$ cat src/rtl/alu_io_pkg.sv
// Shared types and constants for the push-button debouncer.
//   db_state_t       : 2-bit encoding of the four debounce FSM states
//   DEBOUNCE_DEFAULT : default stable-sample count (10 ms at 50 MHz)
package alu_io_pkg;

  localparam int unsigned DEBOUNCE_DEFAULT = 500000;

  typedef enum logic [1:0] {
    S_RELEASED    = 2'd0,
    S_PRESS_CHK   = 2'd1,
    S_PRESSED     = 2'd2,
    S_RELEASE_CHK = 2'd3
  } db_state_t;

endpackage

$ cat src/rtl/sync_2ff.sv
// Two-flop synchronizer that brings an asynchronous level into the clk domain.
// Ports:
//   clk   : clock
//   rst_n : asynchronous active-low reset, both flops clear to 0
//   d     : asynchronous input level
//   q     : synchronized output, two clk edges of latency
module sync_2ff (
  input  logic clk,
  input  logic rst_n,
  input  logic d,
  output logic q
);

  logic meta_q;
  logic sync_q;

  always_ff @(posedge clk or negedge rst_n) begin
    if (!rst_n) begin
      meta_q <= 1'b0;
      sync_q <= 1'b0;
    end else begin
      meta_q <= d;
      sync_q <= meta_q;
    end
  end

  assign q = sync_q;

endmodule

$ cat src/rtl/button_debounce.sv
// Push-button debouncer: synchronizes btn_raw, requires DEBOUNCE_CYCLES
// consecutive stable samples before accepting a level change, and emits a
// one-cycle press_pulse on each accepted press.
// Ports:
//   clk           : clock
//   rst_n         : asynchronous active-low reset
//   btn_raw       : raw button level (asynchronous, high = pressed)
//   btn_db        : registered debounced level
//   press_pulse   : one-cycle pulse in the first cycle btn_db is high
//   release_pulse : one-cycle pulse in the first cycle btn_db is low after a
//                   qualified release (only when BTN_RELEASE_PULSE_EN is defined)
// Build option: BTN_RELEASE_PULSE_EN adds the release_pulse port and logic.
//
// state         | meaning
// --------------+---------------------------------------------------------
// S_RELEASED    | button accepted as released, waiting for sync=1
// S_PRESS_CHK   | sync went high, counting stable high samples
// S_PRESSED     | button accepted as pressed, waiting for sync=0
// S_RELEASE_CHK | sync went low, counting stable low samples (btn_db still 1)
module button_debounce
  import alu_io_pkg::*;
#(
  parameter int unsigned DEBOUNCE_CYCLES = DEBOUNCE_DEFAULT,
  parameter int unsigned CNT_W           = $clog2(DEBOUNCE_CYCLES)
) (
  input  logic clk,
  input  logic rst_n,
  input  logic btn_raw,
  output logic btn_db,
`ifdef BTN_RELEASE_PULSE_EN
  output logic release_pulse,
`endif
  output logic press_pulse
);

  localparam logic [CNT_W-1:0] CNT_LAST = CNT_W'(DEBOUNCE_CYCLES - 1);

  logic             sync;
  db_state_t        state_q, state_d;
  logic [CNT_W-1:0] cnt_q, cnt_d;
  logic             btn_db_q, btn_db_d;
  logic             press_q, press_d;

  sync_2ff u_sync (
    .clk   (clk),
    .rst_n (rst_n),
    .d     (btn_raw),
    .q     (sync)
  );

  always_ff @(posedge clk or negedge rst_n) begin
    if (!rst_n) begin
      state_q  <= S_RELEASED;
      cnt_q    <= '0;
      btn_db_q <= 1'b0;
      press_q  <= 1'b0;
    end else begin
      state_q  <= state_d;
      cnt_q    <= cnt_d;
      btn_db_q <= btn_db_d;
      press_q  <= press_d;
    end
  end

  always_comb begin
    state_d = state_q;
    cnt_d   = cnt_q;
    unique case (state_q)
      S_RELEASED: begin
        if (sync) begin
          state_d = S_PRESS_CHK;
          cnt_d   = '0;
        end
      end
      S_PRESS_CHK: begin
        if (!sync) begin
          state_d = S_RELEASED;
        end else if (cnt_q == CNT_LAST) begin
          state_d = S_PRESSED;
        end else begin
          cnt_d = cnt_q + CNT_W'(1);
        end
      end
      S_PRESSED: begin
        if (!sync) begin
          state_d = S_RELEASE_CHK;
          cnt_d   = '0;
        end
      end
      S_RELEASE_CHK: begin
        if (sync) begin
          state_d = S_PRESSED;
        end else if (cnt_q == CNT_LAST) begin
          state_d = S_RELEASED;
        end else begin
          cnt_d = cnt_q + CNT_W'(1);
        end
      end
      default: state_d = S_RELEASED;
    endcase
  end

  // Outputs are registered from the next state so they change on the same
  // edge as the state register, not one cycle later.
  always_comb begin
    btn_db_d = (state_d == S_PRESSED) || (state_d == S_RELEASE_CHK);
    // Only a qualified press enters S_PRESSED from S_PRESS_CHK; a bounce
    // returning from S_RELEASE_CHK must not pulse again.
    press_d  = (state_q == S_PRESS_CHK) && (state_d == S_PRESSED);
  end

  assign btn_db      = btn_db_q;
  assign press_pulse = press_q;

`ifdef BTN_RELEASE_PULSE_EN
  logic release_q, release_d;

  always_comb begin
    release_d = (state_q == S_RELEASE_CHK) && (state_d == S_RELEASED);
  end

  always_ff @(posedge clk or negedge rst_n) begin
    if (!rst_n) begin
      release_q <= 1'b0;
    end else begin
      release_q <= release_d;
    end
  end

  assign release_pulse = release_q;
`endif

endmodule
$ cat config.mk
export PLATFORM = asap7
export DESIGN_NAME = button_debounce
export DESIGN_NICKNAME = d
export VERILOG_FILES = /design/src/rtl/alu_io_pkg.sv /design/src/rtl/sync_2ff.sv /design/src/rtl/button_debounce.sv
export SDC_FILE = /design/constraint.sdc
export NUM_CORES = 1
export LEC_CHECK = 0
export BUFFER_PORTS_ARGS = -buffer_cell BUFx2_ASAP7_75t_R
export CELL_PAD_IN_SITES_DETAIL_PLACEMENT = 2
export CELL_PAD_IN_SITES_GLOBAL_PLACEMENT = 2
export CORE_ASPECT_RATIO = 0.9
export CORE_MARGIN = 1.5
export CORE_UTILIZATION = 42
export CORNER = TC
export CTS_CLUSTER_DIAMETER = 25
export DETAILED_ROUTE_END_ITERATION = 6
export GPL_TIMING_DRIVEN = 1
export HOLD_SLACK_MARGIN = 5.0
export PLACE_DENSITY = 0.78
export SYNTH_ARGS = -nofsm -noshare
export SYNTH_HDL_FRONTEND = slang
export SYNTH_SLANG_ARGS = --single-unit
$ cat constraint.sdc
# times in ps, capacitances in fF
create_clock -name clk -period 415 [get_ports clk]
set_clock_uncertainty 5 [all_clocks]
set_input_delay 41.5 -clock clk [delete_from_list [all_inputs] [get_ports clk]]
set_output_delay 41.5 -clock clk [all_outputs]
set_load 0.5 [all_outputs]
# Word-level counts from Yosys, hierarchy flattened
# Index checks and enable logic that the tools add are counted.
[word_totals]
register_bits = 25
input_bits = 3
elab_cells = 34
[classes]
n_addsub = 1
eq_ne = 10
n_mux = 13
reduce_logical = 4
[ops]
columns = ["cell", "count"]
rows = [
  ["$mux W19", 5],
  ["$pmux W19 S4", 1],
  ["$add A19 B1 Y19 const B", 1],
  ["$eq A19 B19 Y1 const B", 1],
  ["$mux W2", 6],
  ["$eq A2 B2 Y1 const B", 4],
  ["$pmux W2 S4", 1],
  ["$ne A2 B1 Y1 const B", 2],
  ["$ne A2 B2 Y1 const B", 2],
  ["$reduce_and A4 Y1", 1],
  ["$eq A2 B1 Y1 const B", 1],
  ["$logic_not A2 Y1", 1],
  ["$logic_and A1 B1 Y1", 1],
  ["$logic_or A1 B1 Y1", 1],
]

# Depth between registers and ports, before layout
# Gate-level depths: netlist (run 1).
[depth]
depth_word = 6
ltp_mapped = 7
depth_no_buf = 5

# Hierarchy
# A second synthesis (run 1) with hierarchy kept.
[unflattened]
hier_cells = 138
hier_area_um2 = 20.193
[by_module_without_submodules]
columns = ["module", "instances", "cells_each", "area_per_inst_um2"]
rows = [
  ["button_debounce", 1, 133, 19.246],
  ["sync_2ff", 1, 5, 0.948],
]

# Worst setup path before layout (run 1)
# Ideal clock, no wire load.
[synth_timing]
path_type = "flip-flop to flip-flop"
from = "register cnt_q[4]"
to = "register cnt_q[14]"
arrival_time_ps = 302.2
required_ps = 382.1
setup_slack_ps = 79.9
path_stages_with_launch = 8
n_path_buf = 2
period_less_slack_ps = 335.1
cell_sequence = "DFFASRHQNx1 > OR5x1 > BUFx3 > OR5x1 > BUFx3 > OR2x2 > OR5x1 > OAI21x1"
[synth_between]
elab_chain_cells = 4
elab_cells_between_ends = 6
cone_classes = "1 x add/sub; 1 x eq/ne; 4 x mux"
[synth_lines]
columns = ["item", "line", "source"]
rows = [
  ["start: declaration", "button_debounce.sv:40", "logic [CNT_W-1:0] cnt_q, cnt_d;"],
  ["start signal: assignment", "button_debounce.sv:59", "cnt_q <= cnt_d;"],
  ["$add A19 B1 Y19 or $eq A19 B19 Y1 (tied branches)", "n/a", ""],
  ["$mux W19 (*)", "button_debounce.sv:78, button_debounce.sv:93", ""],
  ["$mux W19 (on tied branches)", "button_debounce.sv:91, button_debounce.sv:76", ""],
  ["$pmux W19 S4 (*)", "button_debounce.sv:68", "unique case (state_q)"],
]
# Every way passes the cells marked *; elsewhere a longest branch is shown, timed or not. The select of a mux whose other input is x is not followed.
# A chain may end at the register's enable or synchronous reset.

# Worst setup path after layout (run 1)
[layout_timing]
from = "register cnt_q[2]"
to = "register cnt_q[14]"
# Same word-level chain as after synthesis.

==> impl_results.md, run 1 <==
- Status: finished clean
- Synth top area cells: DFFASRHQNx1 44%, OR4x1 6.9%, INVx1 5.5%, OR3x1 5.0%, AO21x1 4.2%
- Reg2reg path depth: 5
- Internal: 0.0756 mW
- Maximum clock frequency: ~2.8 GHz
- Post-route ant nets: 0
- Worst-Margin Slew: between 100 and 150 ps
- Clock Path Buffers: 2
- DRT Pass-1 Iters: 3
- Clock latency on the worst-skew pair: roughly 50 ps
- Root Driver: BUFx2
- Post-synth top flop: DFFASRHQNx1
- Fin Hold WS: 10.6 ps
- Die height: between 9 and 10 um
- Synth async-reset ratio: 1.00
- Final setup vio count: 0
- Gate count after technology mapping: 152
- Synthesized area per cell: between 0.1 and 0.15 um^2
- Die extent in x: 10.4 um
- Slowest stage cell, crit path: DFFASRHQNx1
- Most frequent CP cell: OR5x1
- Area leader, netlist: DFFASRHQNx1
- Antenna diodes: 0
- Worst setup margin: 57.4 ps
- Routed WL: 443 um
- Final hold violations: 0
- Crit path launch type: flip-flop
- Layout Nets: approximately 180
- DP HPWL: slightly above 300 um
- Std-Cell Rows: 24
- Register bit total from synthesis: 24
- Clock slew at reported path FFs: 42 ps
- Filler cell count: between 300 and 400
- Number of distinct library cells after synthesis: 31
- Most common cell after layout, fill and taps aside: INVx1
- Sw power: 0.0437 mW
- WS Path Type: flip-flop to flip-flop
- Post-CTS resize count: 0
- Slew Limit Fails: 0
- Comb pwr share: 0.205
- Clock power share: 0.303
- Post-CTS setup buffer count: 0
- Utilization after layout: 0.494
- Largest fanout on the critical path: 7
- Initial Util: 0.435
- Remaining Overflow, GRT: 0
- RSZ-0062 raised after global routing: false
- HP Class: input pin to async pin
- Gr usage total: 0.0564
- Setup TNS: 0 ps
- Setup WS pre-CTS: 61.7 ps
- H-tree levels: 1
- Relative slew slack: 0.658
- Vias in the first global route: about 1400
- Initial DRC count: 25
- Sequential cell fraction of total power: 0.492
- Post-synth top area share: 0.437
- Period utilization: 0.862
- Cts bufs inserted: 3
- Final GP Congestion: around 0.53
- I/O Pins: 5
- Most frequent cells in the layout: 26 x INVx1, 24 x DFFASRHQNx1, 24 x TIEHIx1
- Buffers added on ports: 4
- Req. time, crit path: 442 ps
- Switching Share: 0.366
- Area of the die: roughly 100 um^2
- Drt wl/cell: 1.94 um
- Critical Path Max Stage Delay: around 86 ps
- Register area share after synthesis: 0.437
- CTS Hold Bufs: 3
- P&R area growth vs syn: 13.6%
- Minimum clock period: about 360 ps
- Share of cells above drive strength 1: 0.156
- TritonCTS clock tree: done
- Crit path capture type: flip-flop
- Total number of vias: around 1500
- Max capacitance violation total: 0
- Largest net degree at the start of global routing: 25
- First-pass GRT wire length: just over 700 um
- Power density over the cells: a little over 5000 nW/um^2
- Leak Pwr: between 10 and 15 nW
- Area of the mapped netlist: approximately 21 um^2
- Core area: 47.9 um^2
- WP data arrival: approximately 380 ps
- Post-route DRC: 0
- Peak VDD IR: about 1100 uV
- CP cell instances: OR5x1, OR5x1, OR2x2, OR5x1, OAI21x1
- Yosys warns: 1
- CTS sink count: 24
- DR vias/cell: between 6 and 7
[layer usage]
metal,global-route usage,wire length [um],up-vias,part of all wire
M7,0,0,-,0
M3,0.118,230,56,0.52
M6,0,0,0,0
M1,-,-,573,-
M2,0.128,185,894,0.42
M5,0.0129,5,0,0.011
M4,0.0134,22,8,0.050
[cells in the mapped netlist, types with 3 or more instances]
cell	count
OAI22x1	3
OR3x1	12
BUFx3	3
BUFx2	4
AND5x1	3
NOR2x1	4
OR4x1	14
OAI21x1	6
INVx1	26
OR5x1	7
OA21x2	5
OR2x2	3
DFFASRHQNx1	24
NAND2x1	8
AOI21x1	3
AO21x1	10
AND3x1	3
[through the flow]
stage / cells / area (um^2) / power (mW)
detailed placement: 221 / 23.1 / 0.0840
floorplan: 175 / 21.8 / 0.0794
finish: 228 / 23.7 / 0.119
global placement: 221 / 23.1 / 0.0828
global route: 228 / 23.7 / 0.123
CTS: 228 / 23.7 / 0.120
[critical path: cells and delay by family (launching register included)]
| family | cells | cell delay (ps) |
|---|---|---|
| simple gates | 4 | 237 |
| compound gates | 1 | 10 |
| flops | 1 | 86 |
[layout make-up]
type	instances	area, um^2	area share
inverter	27	1.20	0.0505
sequential	24	9.10	0.384
tap	48	1.40	0.0591
multi-input combinational	93	9.94	0.420
clock buffer	4	0.394	0.0166
tie	24	1.05	0.0443
timing repair buffer	8	0.598	0.0252
[cells by family (layout without fill, tap and decap cells)]
kind of cell / count (synthesis) / count (layout) / synth area share
AO/OA/AOI/OAI: 34 / 34 / 0.195
XOR/XNOR: 2 / 2 / 0.0154
buffers and inverters: 34 / 39 / 0.0840
other: 1 / 24 / 0.00210
flip-flops: 24 / 24 / 0.437
AND/OR/NAND/NOR: 57 / 57 / 0.267
[path summary, 6_finish.rpt]
check                              start            end  slack, ps
min in group clk                 btn_raw  u_sync.meta_q         13
min reg2reg                u_sync.meta_q       u_sync.q         40
max in group asynchronous          rst_n       cnt_q[2]        364
max                             cnt_q[2]      cnt_q[14]         57
max reg2reg                     cnt_q[2]      cnt_q[14]         57
min                                rst_n         btn_db         11
[sequential cells by signal (all words and copies together) (netlist names)]
register / flops
state_q: 1
u_sync.q: 1
cnt_q: 19
u_sync.meta_q: 1
press_pulse: 1
btn_db: 1
[power groups by stage]
stage                     Sequential (mW)  Combinational, mW  Clock, mW
after floorplan                    0.0589             0.0205          0
after global placement             0.0595             0.0233          0
after detailed placement           0.0603             0.0237          0
after CTS                          0.0586             0.0243     0.0369
after global routing               0.0591             0.0262     0.0380
final                              0.0587             0.0245     0.0362
Note: power is estimated with default switching activity, not from simulation.
==> run 2, diff against run 1 <==
--- a/config.mk
+++ b/config.mk
@@ -5,6 +5,7 @@
 export SDC_FILE = /design/constraint.sdc
 export NUM_CORES = 1
 export LEC_CHECK = 0
+export ABC_AREA = 1
 export BUFFER_PORTS_ARGS = -buffer_cell BUFx2_ASAP7_75t_R
 export CELL_PAD_IN_SITES_DETAIL_PLACEMENT = 2
 export CELL_PAD_IN_SITES_GLOBAL_PLACEMENT = 2
@@ -17,6 +18,7 @@
 export GPL_TIMING_DRIVEN = 1
 export HOLD_SLACK_MARGIN = 5.0
 export PLACE_DENSITY = 0.78
+export SETUP_SLACK_MARGIN = 2.0
 export SYNTH_ARGS = -nofsm -noshare
 export SYNTH_HDL_FRONTEND = slang
 export SYNTH_SLANG_ARGS = --single-unit
==> impl_results.md, run 2 <==
- Status: finished clean
- CP cell instances: NOR2x2, NAND2x2, NOR2x1, AOI21x1, BUFx3, NAND2x1, AND2x2, NOR2x1
- Initial Util: 0.435
- Area of the mapped netlist: 24.4 um^2
- Drt wl/cell: roughly 1.7 um
- Most frequent cells in the layout: 35 x NOR2x1, 24 x DFFASRHQNx1, 24 x TIEHIx1
- Fin Hold WS: approximately 8.6 ps
- Post-route ant nets: 0
- Die height: a little over 10 um
- Antenna diodes: 0
- Post-route DRC: 0
- Reg-to-reg slack, setup: slightly above 90 ps
- Crit path launch type: flip-flop
- HP Class: input pin to async pin
- CP bufs+invs: 1
- CTS sink count: 24
- Area of the die: roughly 110 um^2
- Most flops, register: cnt_q
- Register bit total from synthesis: 24
- Core area: 56.1 um^2
- Buffers added on ports: 4
- Post-synth top area share: 0.373
- Reg-to-reg critical path endpoint: cnt_q[18]
- Die extent in x: 11.0 um
- Total power: approximately 0.1 mW
- Req. time, crit path: about 450 ps
- Max reg flops: 19
- Area leader, netlist: DFFASRHQNx1
- Gr usage total: 0.0527
- Setup WS pre-CTS: about 100 ps
- Final cell count without fillers: roughly 270
- Worst-Margin Slew: ~110 ps
- Maximum clock frequency: about 3.1 GHz
- Clock latency on the worst-skew pair: slightly above 50 ps
- Post-CTS setup buffer count: 0
- Total area of multi-input combinational cells: approximately 14 um^2
- DP HPWL: roughly 350 um
- Gate count after technology mapping: approximately 180
- Largest fanout on the critical path: 10
- Vias in the first global route: 1552
- Root Driver: BUFx2
- Register area: slightly above 9 um^2
- Clock slew at reported path FFs: 44 ps
- Crit path launch: cnt_q[0]
- Worst setup margin: roughly 92 ps
- DRT Pass-1 Iters: 2
- Post-synth top flop: DFFASRHQNx1
- Routed WL: about 450 um
- Total number of vias: 1598
- CTS Hold Bufs: 3
- Reg2reg path depth: 8
- Period utilization: 0.777
- P&R area growth vs syn: 11.3%
- Leak Pwr: 18.6 nW
- Power density over the cells: approximately 3700 nW/um^2
- Synth top cells by count: 35 x NOR2x1, 24 x DFFASRHQNx1, 19 x NAND2x1, 19 x OAI21x1, 14 x INVx1
- Count leader, synth: NOR2x1
- Share of cells above drive strength 1: 0.216
- Register area share after synthesis: 0.373
- Std-Cell Rows: 26
- H-tree levels: 1
- Minimum clock period: about 320 ps
- Reg2reg start: cnt_q[0]
- Utilization after layout: 0.484
- Levels on crit path: 8
- TritonCTS clock tree: done
- Most frequent CP cell: NOR2x1
- Final setup vio count: 0
- Synth async-reset ratio: 1.00
- Largest net degree at the start of global routing: 25
- Crit path max-delay family: simple AND/OR/NAND/NOR gates
- RSZ-0062 raised after global routing: false
- Synth top area cells: DFFASRHQNx1 37%, NOR2x1 13%, OAI21x1 9.1%, NAND2x1 6.8%, AOI21x1 4.8%
- Setup TNS: 0 ps
- Crit path capture type: flip-flop
- Synthesized area per cell: between 0.1 and 0.15 um^2
- Critical Path Max Stage Delay: 88 ps
- First-pass GRT wire length: ~750 um
- Slowest stage cell, crit path: DFFASRHQNx1
- Final GP Congestion: roughly 0.51
- Slew Limit Fails: 0
- Max capacitance violation total: 0
- Post-route cell area: ~27 um^2
- Placed cell count: about 260
- WP data arrival: ~350 ps
- Post-CTS resize count: 0
- Filler cell count: between 400 and 500
- I/O Pins: 5
- Remaining Overflow, GRT: 0
- WS Path Type: flip-flop to flip-flop
- DR vias/cell: around 6.0
- Peak VDD IR: between 900 and 1000 uV
- DP Area: between 20 and 30 um^2
- Initial DRC count: 36
- Number of distinct library cells after synthesis: 26
- Layout Nets: 217
- Most common cell after layout, fill and taps aside: NOR2x1
- Final hold violations: 0
- Cts bufs inserted: 3
- Clock Path Buffers: 2
- Relative slew slack: 0.643
- Yosys warns: 1
run 2: cell count changes after synthesis, sizes merged, moves of 8 or more:
cell / delta
NOR2: +33
NAND2: +16
OAI21: +13
OR4: -13
AND2: +12
INV: -12
OR3: -8
run 2: worst reg2reg max path, delay by kind of cell (launching register included):
family	cells	stage delay (ps)
flip-flops	1	88
buffers and inverters	1	38
AND/OR/NAND/NOR	6	149
AO/OA/AOI/OAI	1	26
run 2: kinds of logic (layout without fill, tap and decap cells):
group	after synthesis	after routing	synth area share
DFF	24	24	0.373
other	1	24	0.00179
and+or+nand+nor	94	94	0.360
buffers and inverters	22	29	0.0621
xor gates and xnor gates	5	5	0.0329
AOI/OAI and AO/OA	37	37	0.171
run 2: worst max path at each step:
stage	endpoint	slack [ps]
floorplan	cnt_q[8]	118
global placement	cnt_q[18]	107
detailed placement	cnt_q[18]	100
CTS	cnt_q[18]	93
global route	cnt_q[18]	83
finish	cnt_q[18]	92
run 2: metal layers:
| layer | up-vias | wire (um) | GRT usage |
|---|---|---|---|
| M1 | 620 | - | - |
| M2 | 926 | 196 | 0.117 |
| M3 | 42 | 230 | 0.111 |
| M4 | 10 | 20 | 0.0117 |
| M5 | 0 | 6 | 0.0141 |
| M6 | 0 | 0 | 0 |
| M7 | - | 0 | 0 |
run 2: final cells by class:
| class | instances | share of cell area |
|---|---|---|
| Multi-Input combinational cell | 136 | 0.506 |
| Sequential cell | 24 | 0.335 |
| Tap cell | 52 | 0.0558 |
| Tie cell | 24 | 0.0386 |
| Timing Repair Buffer | 10 | 0.0284 |
| Inverter | 15 | 0.0258 |
| Clock buffer | 3 | 0.00805 |
| Clock inverter | 1 | 0.00268 |
run 2: where the power goes:
part,switching [mW],internal (mW)
registers,0.00394,0.0451
logic,0.0135,0.00614
clock network,0.0227,0.00858
